`src/rtl/wide_add_seq_pkg.sv`:
```
// wide_add_seq shared types and helpers.
// FSM states, byte width and ID width helper.
package wide_add_seq_pkg;

  localparam int BYTE_W = 8;

  typedef enum logic [1:0] {
    IDLE,
    RUN,
    DONE
  } state_t;

  function automatic int id_w(input int n);
    return (n > 1) ? $clog2(n) : 1;
  endfunction

endpackage

```
`src/rtl/wide_add_seq_rca.sv`:
```
// wide_add_seq 8-bit ripple-carry adder slice.
// One byte of the wide sum per clock.
module wide_add_seq_rca
  import wide_add_seq_pkg::*;
(
  input  logic [BYTE_W-1:0] a,
  input  logic [BYTE_W-1:0] b,
  input  logic              cin,
  output logic [BYTE_W-1:0] sum,
  output logic              cout
);

  // Bit-by-bit ripple of the carry
  always_comb begin
    logic cy;
    sum = '0;
    cy  = cin;
    for (int i = 0; i < BYTE_W; i++) begin
      sum[i] = a[i] ^ b[i] ^ cy;
      cy     = (a[i] & b[i]) | (cy & (a[i] ^ b[i]));
    end
    cout = cy;
  end

endmodule

```
`src/rtl/wide_add_seq.sv`:
```
// wide_add_seq: byte-serial wide adder, round-robin shared.
// Define WIDE_ADD_SEQ_SUB_EN to add req_sub (A - B).
module wide_add_seq
  import wide_add_seq_pkg::*;
#(
  parameter  int NBYTES = 4,
  parameter  int NREQ   = 2,
  localparam int W      = 8 * NBYTES,
  localparam int IW     = id_w(NREQ)
) (
  input  logic              clk,
  input  logic              rst_n,
  input  logic [NREQ-1:0]   req_valid,
  output logic [NREQ-1:0]   req_ready,
  input  logic [NREQ*W-1:0] req_opa,
  input  logic [NREQ*W-1:0] req_opb,
  input  logic [NREQ-1:0]   req_cin,
`ifdef WIDE_ADD_SEQ_SUB_EN
  input  logic [NREQ-1:0]   req_sub,
`endif
  output logic              res_valid,
  input  logic              res_ready,
  output logic [W-1:0]      res_data,
  output logic              res_cout,
  output logic [IW-1:0]     res_id
);

  localparam int IXW = (NBYTES > 1) ? $clog2(NBYTES) : 1;
  localparam logic [IXW-1:0] LAST = IXW'(NBYTES - 1);
  localparam logic [IW-1:0]  RMAX = IW'(NREQ - 1);

  state_t            state;
  state_t            state_nx;
  logic [IW-1:0]     rr_ptr;
  logic [IW-1:0]     gnt;
  logic              gnt_ok;
  logic              accept;
  logic [IXW-1:0]    idx;
  logic              carry;
  logic [W-1:0]      opa;
  logic [W-1:0]      opb;
  logic              sub_q;
  logic              sub_in;
  logic [BYTE_W-1:0] a_byte;
  logic [BYTE_W-1:0] b_byte;
  logic [BYTE_W-1:0] s_byte;
  logic              c_byte;

`ifdef WIDE_ADD_SEQ_SUB_EN
  assign sub_in = req_sub[gnt];
`else
  assign sub_in = 1'b0;
`endif

  // First valid requester at or above rr_ptr, wrapping
  always_comb begin
    int p;
    gnt    = '0;
    gnt_ok = 1'b0;
    p      = 0;
    for (int j = 0; j < NREQ; j++) begin
      p = int'(rr_ptr) + j;
      if (p >= NREQ) p = p - NREQ;
      if (!gnt_ok && req_valid[p]) begin
        gnt    = IW'(p);
        gnt_ok = 1'b1;
      end
    end
  end

  assign accept = (state == IDLE) && gnt_ok && rst_n;

  // State register
  always_ff @(posedge clk or negedge rst_n) begin
    if (!rst_n) state <= IDLE;
    else        state <= state_nx;
  end

  // Next state and grant strobe
  always_comb begin
    state_nx  = state;
    req_ready = '0;
    unique case (state)
      IDLE: begin
        if (accept) begin
          req_ready[gnt] = 1'b1;
          state_nx       = RUN;
        end
      end
      RUN: begin
        if (idx == LAST) state_nx = DONE;
      end
      DONE: begin
        if (res_ready) state_nx = IDLE;
      end
      default: state_nx = IDLE;
    endcase
  end

  assign a_byte = opa[idx*BYTE_W +: BYTE_W];
  assign b_byte = opb[idx*BYTE_W +: BYTE_W]
                ^ {BYTE_W{sub_q}};

  wide_add_seq_rca u_rca (
    .a    (a_byte),
    .b    (b_byte),
    .cin  (carry),
    .sum  (s_byte),
    .cout (c_byte)
  );

  // Operand latch, byte sequencing and result registers
  always_ff @(posedge clk or negedge rst_n) begin
    if (!rst_n) begin
      rr_ptr    <= '0;
      idx       <= '0;
      carry     <= 1'b0;
      opa       <= '0;
      opb       <= '0;
      sub_q     <= 1'b0;
      res_valid <= 1'b0;
      res_data  <= '0;
      res_cout  <= 1'b0;
      res_id    <= '0;
    end else begin
      unique case (state)
        IDLE: begin
          if (accept) begin
            opa    <= req_opa[gnt*W +: W];
            opb    <= req_opb[gnt*W +: W];
            sub_q  <= sub_in;
            carry  <= sub_in | req_cin[gnt];
            res_id <= gnt;
            rr_ptr <= (gnt == RMAX) ? '0 : gnt + 1'b1;
            idx    <= '0;
          end
        end
        RUN: begin
          res_data[idx*BYTE_W +: BYTE_W] <= s_byte;
          carry <= c_byte;
          if (idx == LAST) begin
            idx       <= '0;
            res_valid <= 1'b1;
            res_cout  <= c_byte;
          end else begin
            idx <= idx + 1'b1;
          end
        end
        DONE: begin
          if (res_ready) res_valid <= 1'b0;
        end
        default: ;
      endcase
    end
  end

endmodule

```
`config.mk`:
```
export PLATFORM = asap7
export DESIGN_NAME = wide_add_seq
export DESIGN_NICKNAME = d
export VERILOG_FILES = /design/src/rtl/wide_add_seq_pkg.sv /design/src/rtl/wide_add_seq_rca.sv /design/src/rtl/wide_add_seq.sv
export SDC_FILE = /design/constraint.sdc
export NUM_CORES = 1
export LEC_CHECK = 0
export BUFFER_PORTS_ARGS = -buffer_cell BUFx2_ASAP7_75t_R
export CORE_UTILIZATION = 45
export CORNER = BC
export CTS_CLUSTER_DIAMETER = 25
export CTS_CLUSTER_SIZE = 14
export DETAILED_ROUTE_END_ITERATION = 12
export PLACE_DENSITY = 0.7
export SLEW_MARGIN = 40
export SYNTH_ARGS = -nofsm -noshare
export SYNTH_HDL_FRONTEND = slang
export SYNTH_SLANG_ARGS = --single-unit
```
`constraint.sdc`:
```
# times in ps, capacitances in fF
create_clock -name clk -period 460 [get_ports clk]
set_input_delay 23 -clock clk [delete_from_list [all_inputs] [get_ports clk]]
set_output_delay 23 -clock clk [all_outputs]
set_load 5 [all_outputs]
```
# Word-level counts from Yosys, hierarchy flattened
# Cells that the tools add are included.
# word_totals
register_bits	105
latchBits	0
ramBits	0
rom_bits	0
out_inout_bits	37
elab_cells	119
mem_count	0
# classes
addsub	6
mul	0
n_div	0
order_cmp	6
n_eq_ne	6
n_shift	6
mux	32
bitwise	40
reduce_logical	13
# op_table
operator	n
$shiftx 64x7->32	2
$lt 32x3->1 const B	2
$mux 32	2
$shiftx 32x6->8	2
$neg 5->34	1
$shift 8x34->32 const A	1
$shiftx 8x34->32	1
$bwmux 32	1
$mux 1	17
$and 1x1->1	16
$xor 1x1->1	16
$mux 2	7
$or 1x1->1	8
$ne 2x2->1 const B	3
$pmux 2 s3	1
$reduce_and 2->1	3
$reduce_and 3->1	2
$eq 2x2->1 const B	2
$logic_and 1x1->1	4
$pmux 1 s2	2
$pmux 2 s2	1
$reduce_bool 2->1	2
$sub 1x2->3 const B	1
$sub 2x2->3 const B	1
other kinds (11)	11

# Longest topological paths before layout
# Gate-level depths: netlist (run 1).
# logic_depth
word_depth	19
mapped_depth	22
depth_no_buf	20

# Hierarchy
# A second synthesis (run 1) with hierarchy kept.
# unflattened
cells_unflattened	692
area_unflattened_um2	91.358
# modules_own_cells
mod	instances	cells_each	area_each_um2
wide_add_seq	1	668	88.559
wide_add_seq_rca	1	24	2.799

# Worst setup path before layout (run 1)
# No wires, ideal clock.
# synth_path
path_type	register to register
start	reg idx[1]
end	reg res_data[15]
setup_time_ps	14.7
arrival_time_ps	432.4
required_ps	445.3
slack_ps	12.9
path_stages_with_launch	23
n_path_buf	2
period_less_slack_ps	447.1
path_cell_list	DFFASRHQNx1 -> BUFx3 -> INVx1 -> BUFx2 -> AO21x1 -> OR2x2 -> OA21x2 -> FAx1 -> FAx1 -> INVx1 -> FAx1 -> INVx1 -> FAx1 -> INVx1 -> FAx1 -> INVx1 -> FAx1 -> INVx1 -> FAx1 -> INVx1 -> FAx1 -> NAND2x1 -> OA21x2
# synth_via
elab_chain_cells	19
word_cells_on_any_way	43
cone_classes	add/sub (1); shift (4); mux (1); bitwise (37)
# synth_lines
item	line	rtl
from (decl)	wide_add_seq.sv:38	logic [IXW-1:0] idx;
from (signal assigned)	wide_add_seq.sv:146	idx <= idx + 1'b1;
$shiftx 32x6->8 (on tied branches)	wide_add_seq.sv:100, wide_add_seq.sv:101	
$xor 1x1->1	wide_add_seq_rca.sv:19, wide_add_seq_rca.sv:20	
$and 1x1->1	wide_add_seq_rca.sv:20	cy = (a[i] & b[i]) | (cy & (a[i] ^ b[i]));
$or 1x1->1	wide_add_seq_rca.sv:20	
$and 1x1->1	wide_add_seq_rca.sv:20	
$or 1x1->1	wide_add_seq_rca.sv:20	
$and 1x1->1	wide_add_seq_rca.sv:20	
$or 1x1->1	wide_add_seq_rca.sv:20	
[3 not listed]	n/a	
$or 1x1->1	wide_add_seq_rca.sv:20	
$and 1x1->1	wide_add_seq_rca.sv:20	
$or 1x1->1	wide_add_seq_rca.sv:20	
$and 1x1->1	wide_add_seq_rca.sv:20	
$or 1x1->1	wide_add_seq_rca.sv:20	
$xor 1x1->1	wide_add_seq_rca.sv:19	sum[i] = a[i] ^ b[i] ^ cy;
$shiftx 8x34->32	wide_add_seq.sv:139	res_data[idx*BYTE_W +: BYTE_W] <= s_byte;
$bwmux 32 (*)	wide_add_seq.sv:139	
to (signal, indexed assignment)	wide_add_seq.sv:139	
to (decl)	wide_add_seq.sv:23	output logic [W-1:0] res_data,
# Every way passes the cells marked *; elsewhere a longest branch is shown, timed or not.
# A chain may end at the register's enable or synchronous reset.

# Worst setup path after layout (run 1)
# layout_path
start	reg idx[1]
end	reg res_data[7]
# Same word-level chain as after synthesis.

==> results of run 1 <==
synth_stat cells:
cell type	number	area [sq um]
NOR2x1	1	0.0875
BUFx4f	1	0.117
INVx2	1	0.0583
BUFx3	17	1.49
AND2x2	9	0.787
OA211x2	14	1.63
AND3x1	65	5.69
NAND3x2	1	0.292
INVx1	57	2.49
OA21x2	99	10.1
DFFASRHQNx1	105	39.8
AOI21x1	3	0.350
INVx3	1	0.0729
OR2x2	17	1.49
NAND2x1	113	9.89
TIEHIx1	1	0.0437
OAI22x1	2	0.292
OAI21x1	15	1.75
NOR2x2	1	0.146
AO21x1	88	7.70
BUFx2	37	2.70
FAx1	8	1.63
AND4x1	4	0.408
AO32x1	1	0.117
OR3x1	5	0.437
BUFx6f	1	0.146
flip-flops by register name, indices dropped and copies added, names as in the netlist:
signal	cells
res_cout	1
carry	1
opa	32
rr_ptr	1
opb	32
res_id	1
state	2
idx	2
res_data	32
res_valid	1
worst paths after layout:
| path | to | cells past startpoint |
|---|---|---|
| setup / recovery | res_data[7] | 20 |
| hold / removal | state[1] | 2 |
| setup reg to reg | res_data[7] | 20 |
| hold reg to reg | rr_ptr | 1 |
| max in group asynchronous | opb[19] | 2 |
| min in group clk | opa[9] | 3 |
cells in the final DEF (no fill, tap or decap):
cell / instances
NAND3x2: 1
INVx1: 57
BUFx12: 1
BUFx2: 235
BUFx6f: 3
AND3x1: 65
AND4x1: 4
AND2x2: 9
OR2x2: 17
INVx3: 2
OAI21x1: 15
OR3x1: 5
FAx1: 8
AO21x1: 88
NOR2x1: 1
BUFx16f: 1
TIEHIx1: 105
OAI22x1: 2
NOR2x2: 1
NAND2x2: 1
BUFx3: 13
NAND2x1: 112
AO32x1: 1
OA21x2: 99
BUFx4: 9
AOI21x1: 3
OA211x2: 14
DFFASRHQNx1: 105
INVx2: 1
cells by family (layout without fill, tap and decap cells):
| logic type | after synthesis | after routing | synth area share, % |
|---|---|---|---|
| AO/OA/AOI/OAI | 222 | 222 | 24.5 |
| adder cells (fa/ha/maj) | 8 | 8 | 1.82 |
| buffers and inverters | 115 | 322 | 7.88 |
| flip-flops | 105 | 105 | 44.4 |
| other | 1 | 105 | 0.0488 |
| AND/OR/NAND/NOR | 216 | 216 | 21.4 |
routing by layer:
| metal | global-route usage [%] | vias up | wire length (um) | part of all wire (%) |
|---|---|---|---|---|
| M1 | - | 2700 | - | - |
| M5 | 3.97 | 0 | 119 | 5.9 |
| M7 | 0 | - | 0 | 0 |
| M2 | 23.2 | 3788 | 779 | 39 |
| M6 | 0 | 0 | 0 | 0 |
| M4 | 2.58 | 94 | 215 | 11 |
| M3 | 17.3 | 489 | 903 | 45 |
power by group through the flow:
stage	Combinational [mW]	Clock, mW	Sequential, mW
after floorplan	1.26	0	0.731
after global placement	1.48	0	0.758
after detailed placement	1.50	0	0.759
after CTS	1.53	0.162	0.749
after global routing	1.59	0.170	0.758
final	1.52	0.160	0.748
worst register-to-register path, stage delays in order, from the launching register on:
cell,delay (ps)
DFFASRHQNx1,57
BUFx3,39
NAND2x1,11
OA211x2,27
AO21x1,21
FAx1,17
INVx1,12
FAx1,17
INVx1,12
FAx1,17
INVx1,12
FAx1,17
INVx1,12
FAx1,17
INVx1,12
FAx1,17
INVx1,12
FAx1,37
BUFx3,20
NAND2x1,11
OA21x2,18
area by class of cell:
type | instances | area share [%]
Tap cell | 102 | 2.63
Clock buffer | 12 | 1.01
Clock inverter | 1 | 0.0645
Multi-Input combinational cell | 446 | 37.9
Inverter | 59 | 2.32
Timing Repair Buffer | 250 | 16.8
Sequential cell | 105 | 35.2
Tie cell | 105 | 4.06
per-stage QoR:
stage / power (mW) / hold slack, ps / setup WS (ps) / utilization [%] / std cells
6_report: 2.43 / 0.972 / 33.8 / 58.5 / 1080
5_1_grt: 2.52 / 0.205 / 17.3 / 58.5 / 1080
4_1_cts: 2.44 / 0.00150 / 33.9 / 58.2 / 1073
3_3_place_gp: 2.24 / 40.9 / 6.19 / 55.2 / 1003
2_1_floorplan: 1.99 / 6.10 / 12.9 / - / 771
3_5_place_dp: 2.26 / 41.1 / -0.345 / 55.5 / 1005
timing repair:
action	4_1_cts	5_1_grt
hold endpoints to repair	53	7
endpoints found under the setup margin	4	0
hold buffers	54	7
setup buffers	1	0
==> qor.yml, run 1 <==
outcome:
  status: "finished clean"
critical_path:
  worstReg2RegStart: "idx[1]"
  arrival_ps: 462
  cp-end-kind: "flop"
  r2r_slack_ps: 34
  crit_required_ps: 496
  crit_buf_inv: 8
  crit_family: "adder cells"
  worst-setup-path-type: "flop to flop"
  worstPathMaxFanout: 27
  path_cells: "BUFx3 > NAND2x1 > OA211x2 > AO21x1 > FAx1 > INVx1 > FAx1 > INVx1 > FAx1 > INVx1 > FAx1 > INVx1 > FAx1 > INVx1 > FAx1 > INVx1 > FAx1 > BUFx3 > NAND2x1 > OA21x2"
  slowest_delay_ps: 57
  startpoint_type: "flop"
  cpMaxStageDelayCell: "DFFASRHQNx1"
  crit_top_cell: "FAx1"
  crit_path_start: "idx[1]"
power:
  combPwrFrac_pct: 62.6
  netSwitchingFraction_pct: 42.8
  pwr_density_cell_nw_per_um2: 21500
  p_int_mw: 1.39
  clkPwrFrac_pct: 6.6
  power_frac_seq_pct: 30.8
  peakVddDrop_uv: 9670
  power.leakage_nw: 57.8
  p_sw_mw: 1.04
synthesis:
  synth_cells: 667
  synth.distinct_cells: 26
  yosys_warnings: 1
  ys_seq_area_share_pct: 44.4
  syn_avg_cell_area_sq_um: 0.134
  yosys_register_bits: 105
  synthesis.area_sq_um: 89.7
final_layout:
  seq_area_sq_um: 39.8
  finalNetCount: 1119
  final.fill_count: 1056
  drive_above_1_share_pct: 41.6
  area_delta_synth_final_pct: 26.1
  antenna_cells: 0
  multi_input_area_sq_um: 42.9
  final_area_sq_um: 113
routing:
  wirelength_um: 2020
  dr.first_iter.drc_count: 173
  wire_per_inst_um: 1.87
  vias: 7071
  vias_per_cell: 6.55
  firstDrtPassIters: 4
  route.detailed.drc: 0
  drtAntennaViolNets: 0
timing:
  skew_ps: 3.74
  maxSlewHeadroom_pct: 51.2
  post-route-period-util_pct: 92.6
  fin_tns_setup_ps: 0
  min_period_ps: 426
  rsz0062_at_grt: "false"
  hold_viol: 0
  setup_viol: 0
  worst_pin_slew_ps: 156
  slew_violations: 0
  timing.fmax_ghz: 2.35
global_route:
  first_global_vias: 6533
  grt_first_pass_wirelength_um: 3220
  grt_start_max_net_pins: 106
  grt-ovfl-total: 0
  track_usage_pct: 9.51
floorplanning:
  std_cell_rows: 51
  die_h_um: 16.1
  core_sq_um: 193
  dieArea_sq_um: 260
  start_util_pct: 46.4
  fp.dieW_um: 16.1
  num_io_pins: 172
cts:
  insertion_delay_ps: 49
  clock_sinks: 105
  cts_tree: "done"
  cts.clk_slew.worst_paths_ps: 21
  htreeDepth: 3
  cts_resized: 0
  cts_buffers: 9
  clockBufferDepth: 2
  root_buffer: "BUFx4"
job:
  cap_violations: 0
place:
  placed_area_sq_um: 107
  gp_congestion: 0.556
  dp_hpwl_um: 1520
  port_buffers: 171
worst_hold_path:
  holdCritPathClass: "input port to async pin"
Note: power is estimated with default switching activity, not from simulation.
==> run 2, diff against run 1 <==
Settings changed: CORE_ASPECT_RATIO set to 1.1.
==> run 2 against run 1 <==
  * Sequential power is essentially flat
  * Fmax shrank 1.4%
  * Register-to-register slack lost 6 ps
  * Largest cell class unchanged
==> qor.yml, run 2 (synthesized netlist as in run 1, its figures left out) <==
outcome:
  status: "finished clean"
critical_path:
  crit_required_ps: 497  # about the same
  startpoint_type: "flop"
  worstPathMaxFanout: 8  # -70%
  worstReg2RegStart: "idx[1]"
  cp-end-kind: "flop"
  arrival_ps: 469  # +7 ps
  worst-setup-path-type: "flop to flop"
  crit_path_start: "idx[1]"
timing:
  post-route-period-util_pct: 94.0  # +1.3 points
  rsz0062_at_grt: "false"
  skew_ps: 3.96  # +0.215 ps
  maxSlewHeadroom_pct: 39.2  # -12 points
  whs_ps: 2.56  # +1.58 ps
  setup_viol: 0  # unchanged
  timing.fmax_ghz: 2.31  # -1.4%
  worst_pin_slew_ps: 195  # +38.4 ps
  min_period_ps: 432  # +6.12 ps
  hold_viol: 0  # unchanged
  fin_tns_setup_ps: 0  # unchanged
  slew_violations: 0  # unchanged
final_layout:
  final.fill_count: 1110  # +5.1%
  multi_input_area_sq_um: 42.9  # unchanged
  seq_area_sq_um: 39.8  # unchanged
  finalNetCount: 1128  # +0.80%
  antenna_cells: 0  # unchanged
  reg_top3: "opa (32), opb (32), res_data (32)"
  layout_common_cells: "BUFx2, NAND2x1, DFFASRHQNx1, TIEHIx1, OA21x2"
  mostFrequentLayoutCell: "BUFx2"
  drive_above_1_share_pct: 42.3  # +0.71 points
  area_delta_synth_final_pct: 27.9
power:
  pwr_density_cell_nw_per_um2: 21800  # +1.6%
  p_int_mw: 1.44  # +3.7%
  combPwrFrac_pct: 62.0  # -0.6 points
  netSwitchingFraction_pct: 42.5  # -0.33 points
  peakVddDrop_uv: 9910  # +2.5%
  power.leakage_nw: 59.4  # +2.8%
  p_sw_mw: 1.06  # +2.3%
  clkPwrFrac_pct: 8.1  # +1.5 points
  power_frac_seq_pct: 29.9  # -0.9 points
floorplanning:
  core_sq_um: 195  # +1.0%
  std_cell_rows: 54  # +5.9%
  dieArea_sq_um: 260  # about the same
  start_util_pct: 45.9  # -0.46 points
  fp.dieW_um: 15.5  # -4.1%
  num_io_pins: 172  # unchanged
  die_h_um: 16.8  # +4.3%
cts:
  cts.clk_slew.worst_paths_ps: 22  # about the same
  htreeDepth: 3  # unchanged
  cts_buffers: 9  # unchanged
  insertion_delay_ps: 50  # about the same
  cts_resized: 0  # unchanged
  clock_sinks: 105  # unchanged
  clockBufferDepth: 2  # unchanged
  root_buffer: "BUFx4"
  cts_tree: "done"
job:
  cap_violations: 0  # unchanged
routing:
  dr.first_iter.drc_count: 183  # +5.8%
  wire_per_inst_um: 1.84  # -1.6%
  vias: 7102  # +0.44%
  wirelength_um: 2020  # about the same
  route.detailed.drc: 0  # unchanged
  vias_per_cell: 6.47  # -1.2%
  drtAntennaViolNets: 0  # unchanged
  firstDrtPassIters: 4  # unchanged
place:
  dp_hpwl_um: 1480  # -2.8%
  gp_congestion: 0.568  # +2.1%
  port_buffers: 171  # unchanged
global_route:
  globalRoutem2Util_pct: 22.1  # -1.1 points
  first_global_vias: 6638  # +1.6%
  grt-ovfl-total: 0  # unchanged
  grt_first_pass_wirelength_um: 3230  # +0.50%
  track_usage_pct: 9.56  # +0.042 points
  busiest_layer: "M2"
  gr-usage-m3_pct: 18.3  # +0.99 points
  grt_start_max_net_pins: 106  # unchanged
  grt_use_m4_pct: 3.25  # +0.67 points
worst_hold_path:
  holdCritPathClass: "input port to flop"
  hp-start: "req_opa[24]"
==> run 2: cell types whose count changed in the layout (fill, tap and decap cells not counted) <==
cell | before | now
BUFx3 | 13 | 14
BUFx8 | 0 | 2
BUFx6f | 3 | 4
INVx5 | 0 | 1
BUFx2 | 235 | 240
BUFx16f | 1 | 2
INVx4 | 0 | 1
==> run 2: final timing paths <==
path                           endpoint  slack (ps)  cells after the start
max                         res_data[7]          28                     21
min                             opa[24]           3                      3
max reg2reg                 res_data[7]          28                     21
min reg2reg                      rr_ptr          42                      1
max in group asynchronous       opb[22]         398                      3
min in group asynchronous  res_data[25]           7                      3
==> run 2: power groups by stage <==
stage	clock network [mW]	registers, mW	logic (mW)
after global routing	0.212	0.758	1.62
after detailed placement	0	0.759	1.51
after CTS	0.204	0.748	1.55
after global placement	0	0.760	1.51
final	0.202	0.749	1.55
after floorplan	0	0.731	1.26
==> run 2: worst max-delay path, stage by stage (launching register included) <==
cell and delay (ps):
DFFASRHQNx1 58, INVx1 25, BUFx3 25, AO21x1 16, OA21x2 16, FAx1 17
FAx1 20, INVx1 12, FAx1 17, INVx1 12, FAx1 16, INVx1 12
FAx1 17, INVx1 12, FAx1 16, INVx1 12, FAx1 17, INVx1 12
FAx1 37, BUFx3 20, NAND2x1 10, OA21x2 18
==> run 2: area by class of cell <==
type | instances | share of cell area, %
tap | 108 | 2.74
inverter | 59 | 2.29
clock buffer | 13 | 1.37
timing repair buffer | 259 | 17.3
tie | 105 | 4.00
multi-input combinational | 446 | 37.3
clock inverter | 3 | 0.229
sequential | 105 | 34.7
==> run 2: per-layer routing <==
metal / wire length (um) / vias to the layer above
M1: - / 2721
M2: 751 / 3841
M3: 965 / 431
M4: 198 / 109
M5: 104 / 0
M6: 0 / 0
M7: 0 / -
==> run 2: per-stage QoR <==
stage | setup WS, ps | area [sq um] | utilization (%) | cells | total power, mW
2_1_floorplan | 12.9 | 94.3 | - | 771 | 1.99
3_3_place_gp | -0.635 | 107 | 54.9 | 1011 | 2.27
3_5_place_dp | -4.41 | 107 | 54.9 | 1011 | 2.27
4_1_cts | 28.3 | 114 | 58.3 | 1092 | 2.50
5_1_grt | 8.39 | 115 | 58.8 | 1098 | 2.59
6_report | 27.7 | 115 | 58.8 | 1098 | 2.51
==> run 2: repair_timing <==
action                                 4_1_cts  5_1_grt
setup buffers                                1        0
endpoints found under the hold margin       62        5
setup endpoints to repair                    4        0
hold buffers                                64        4
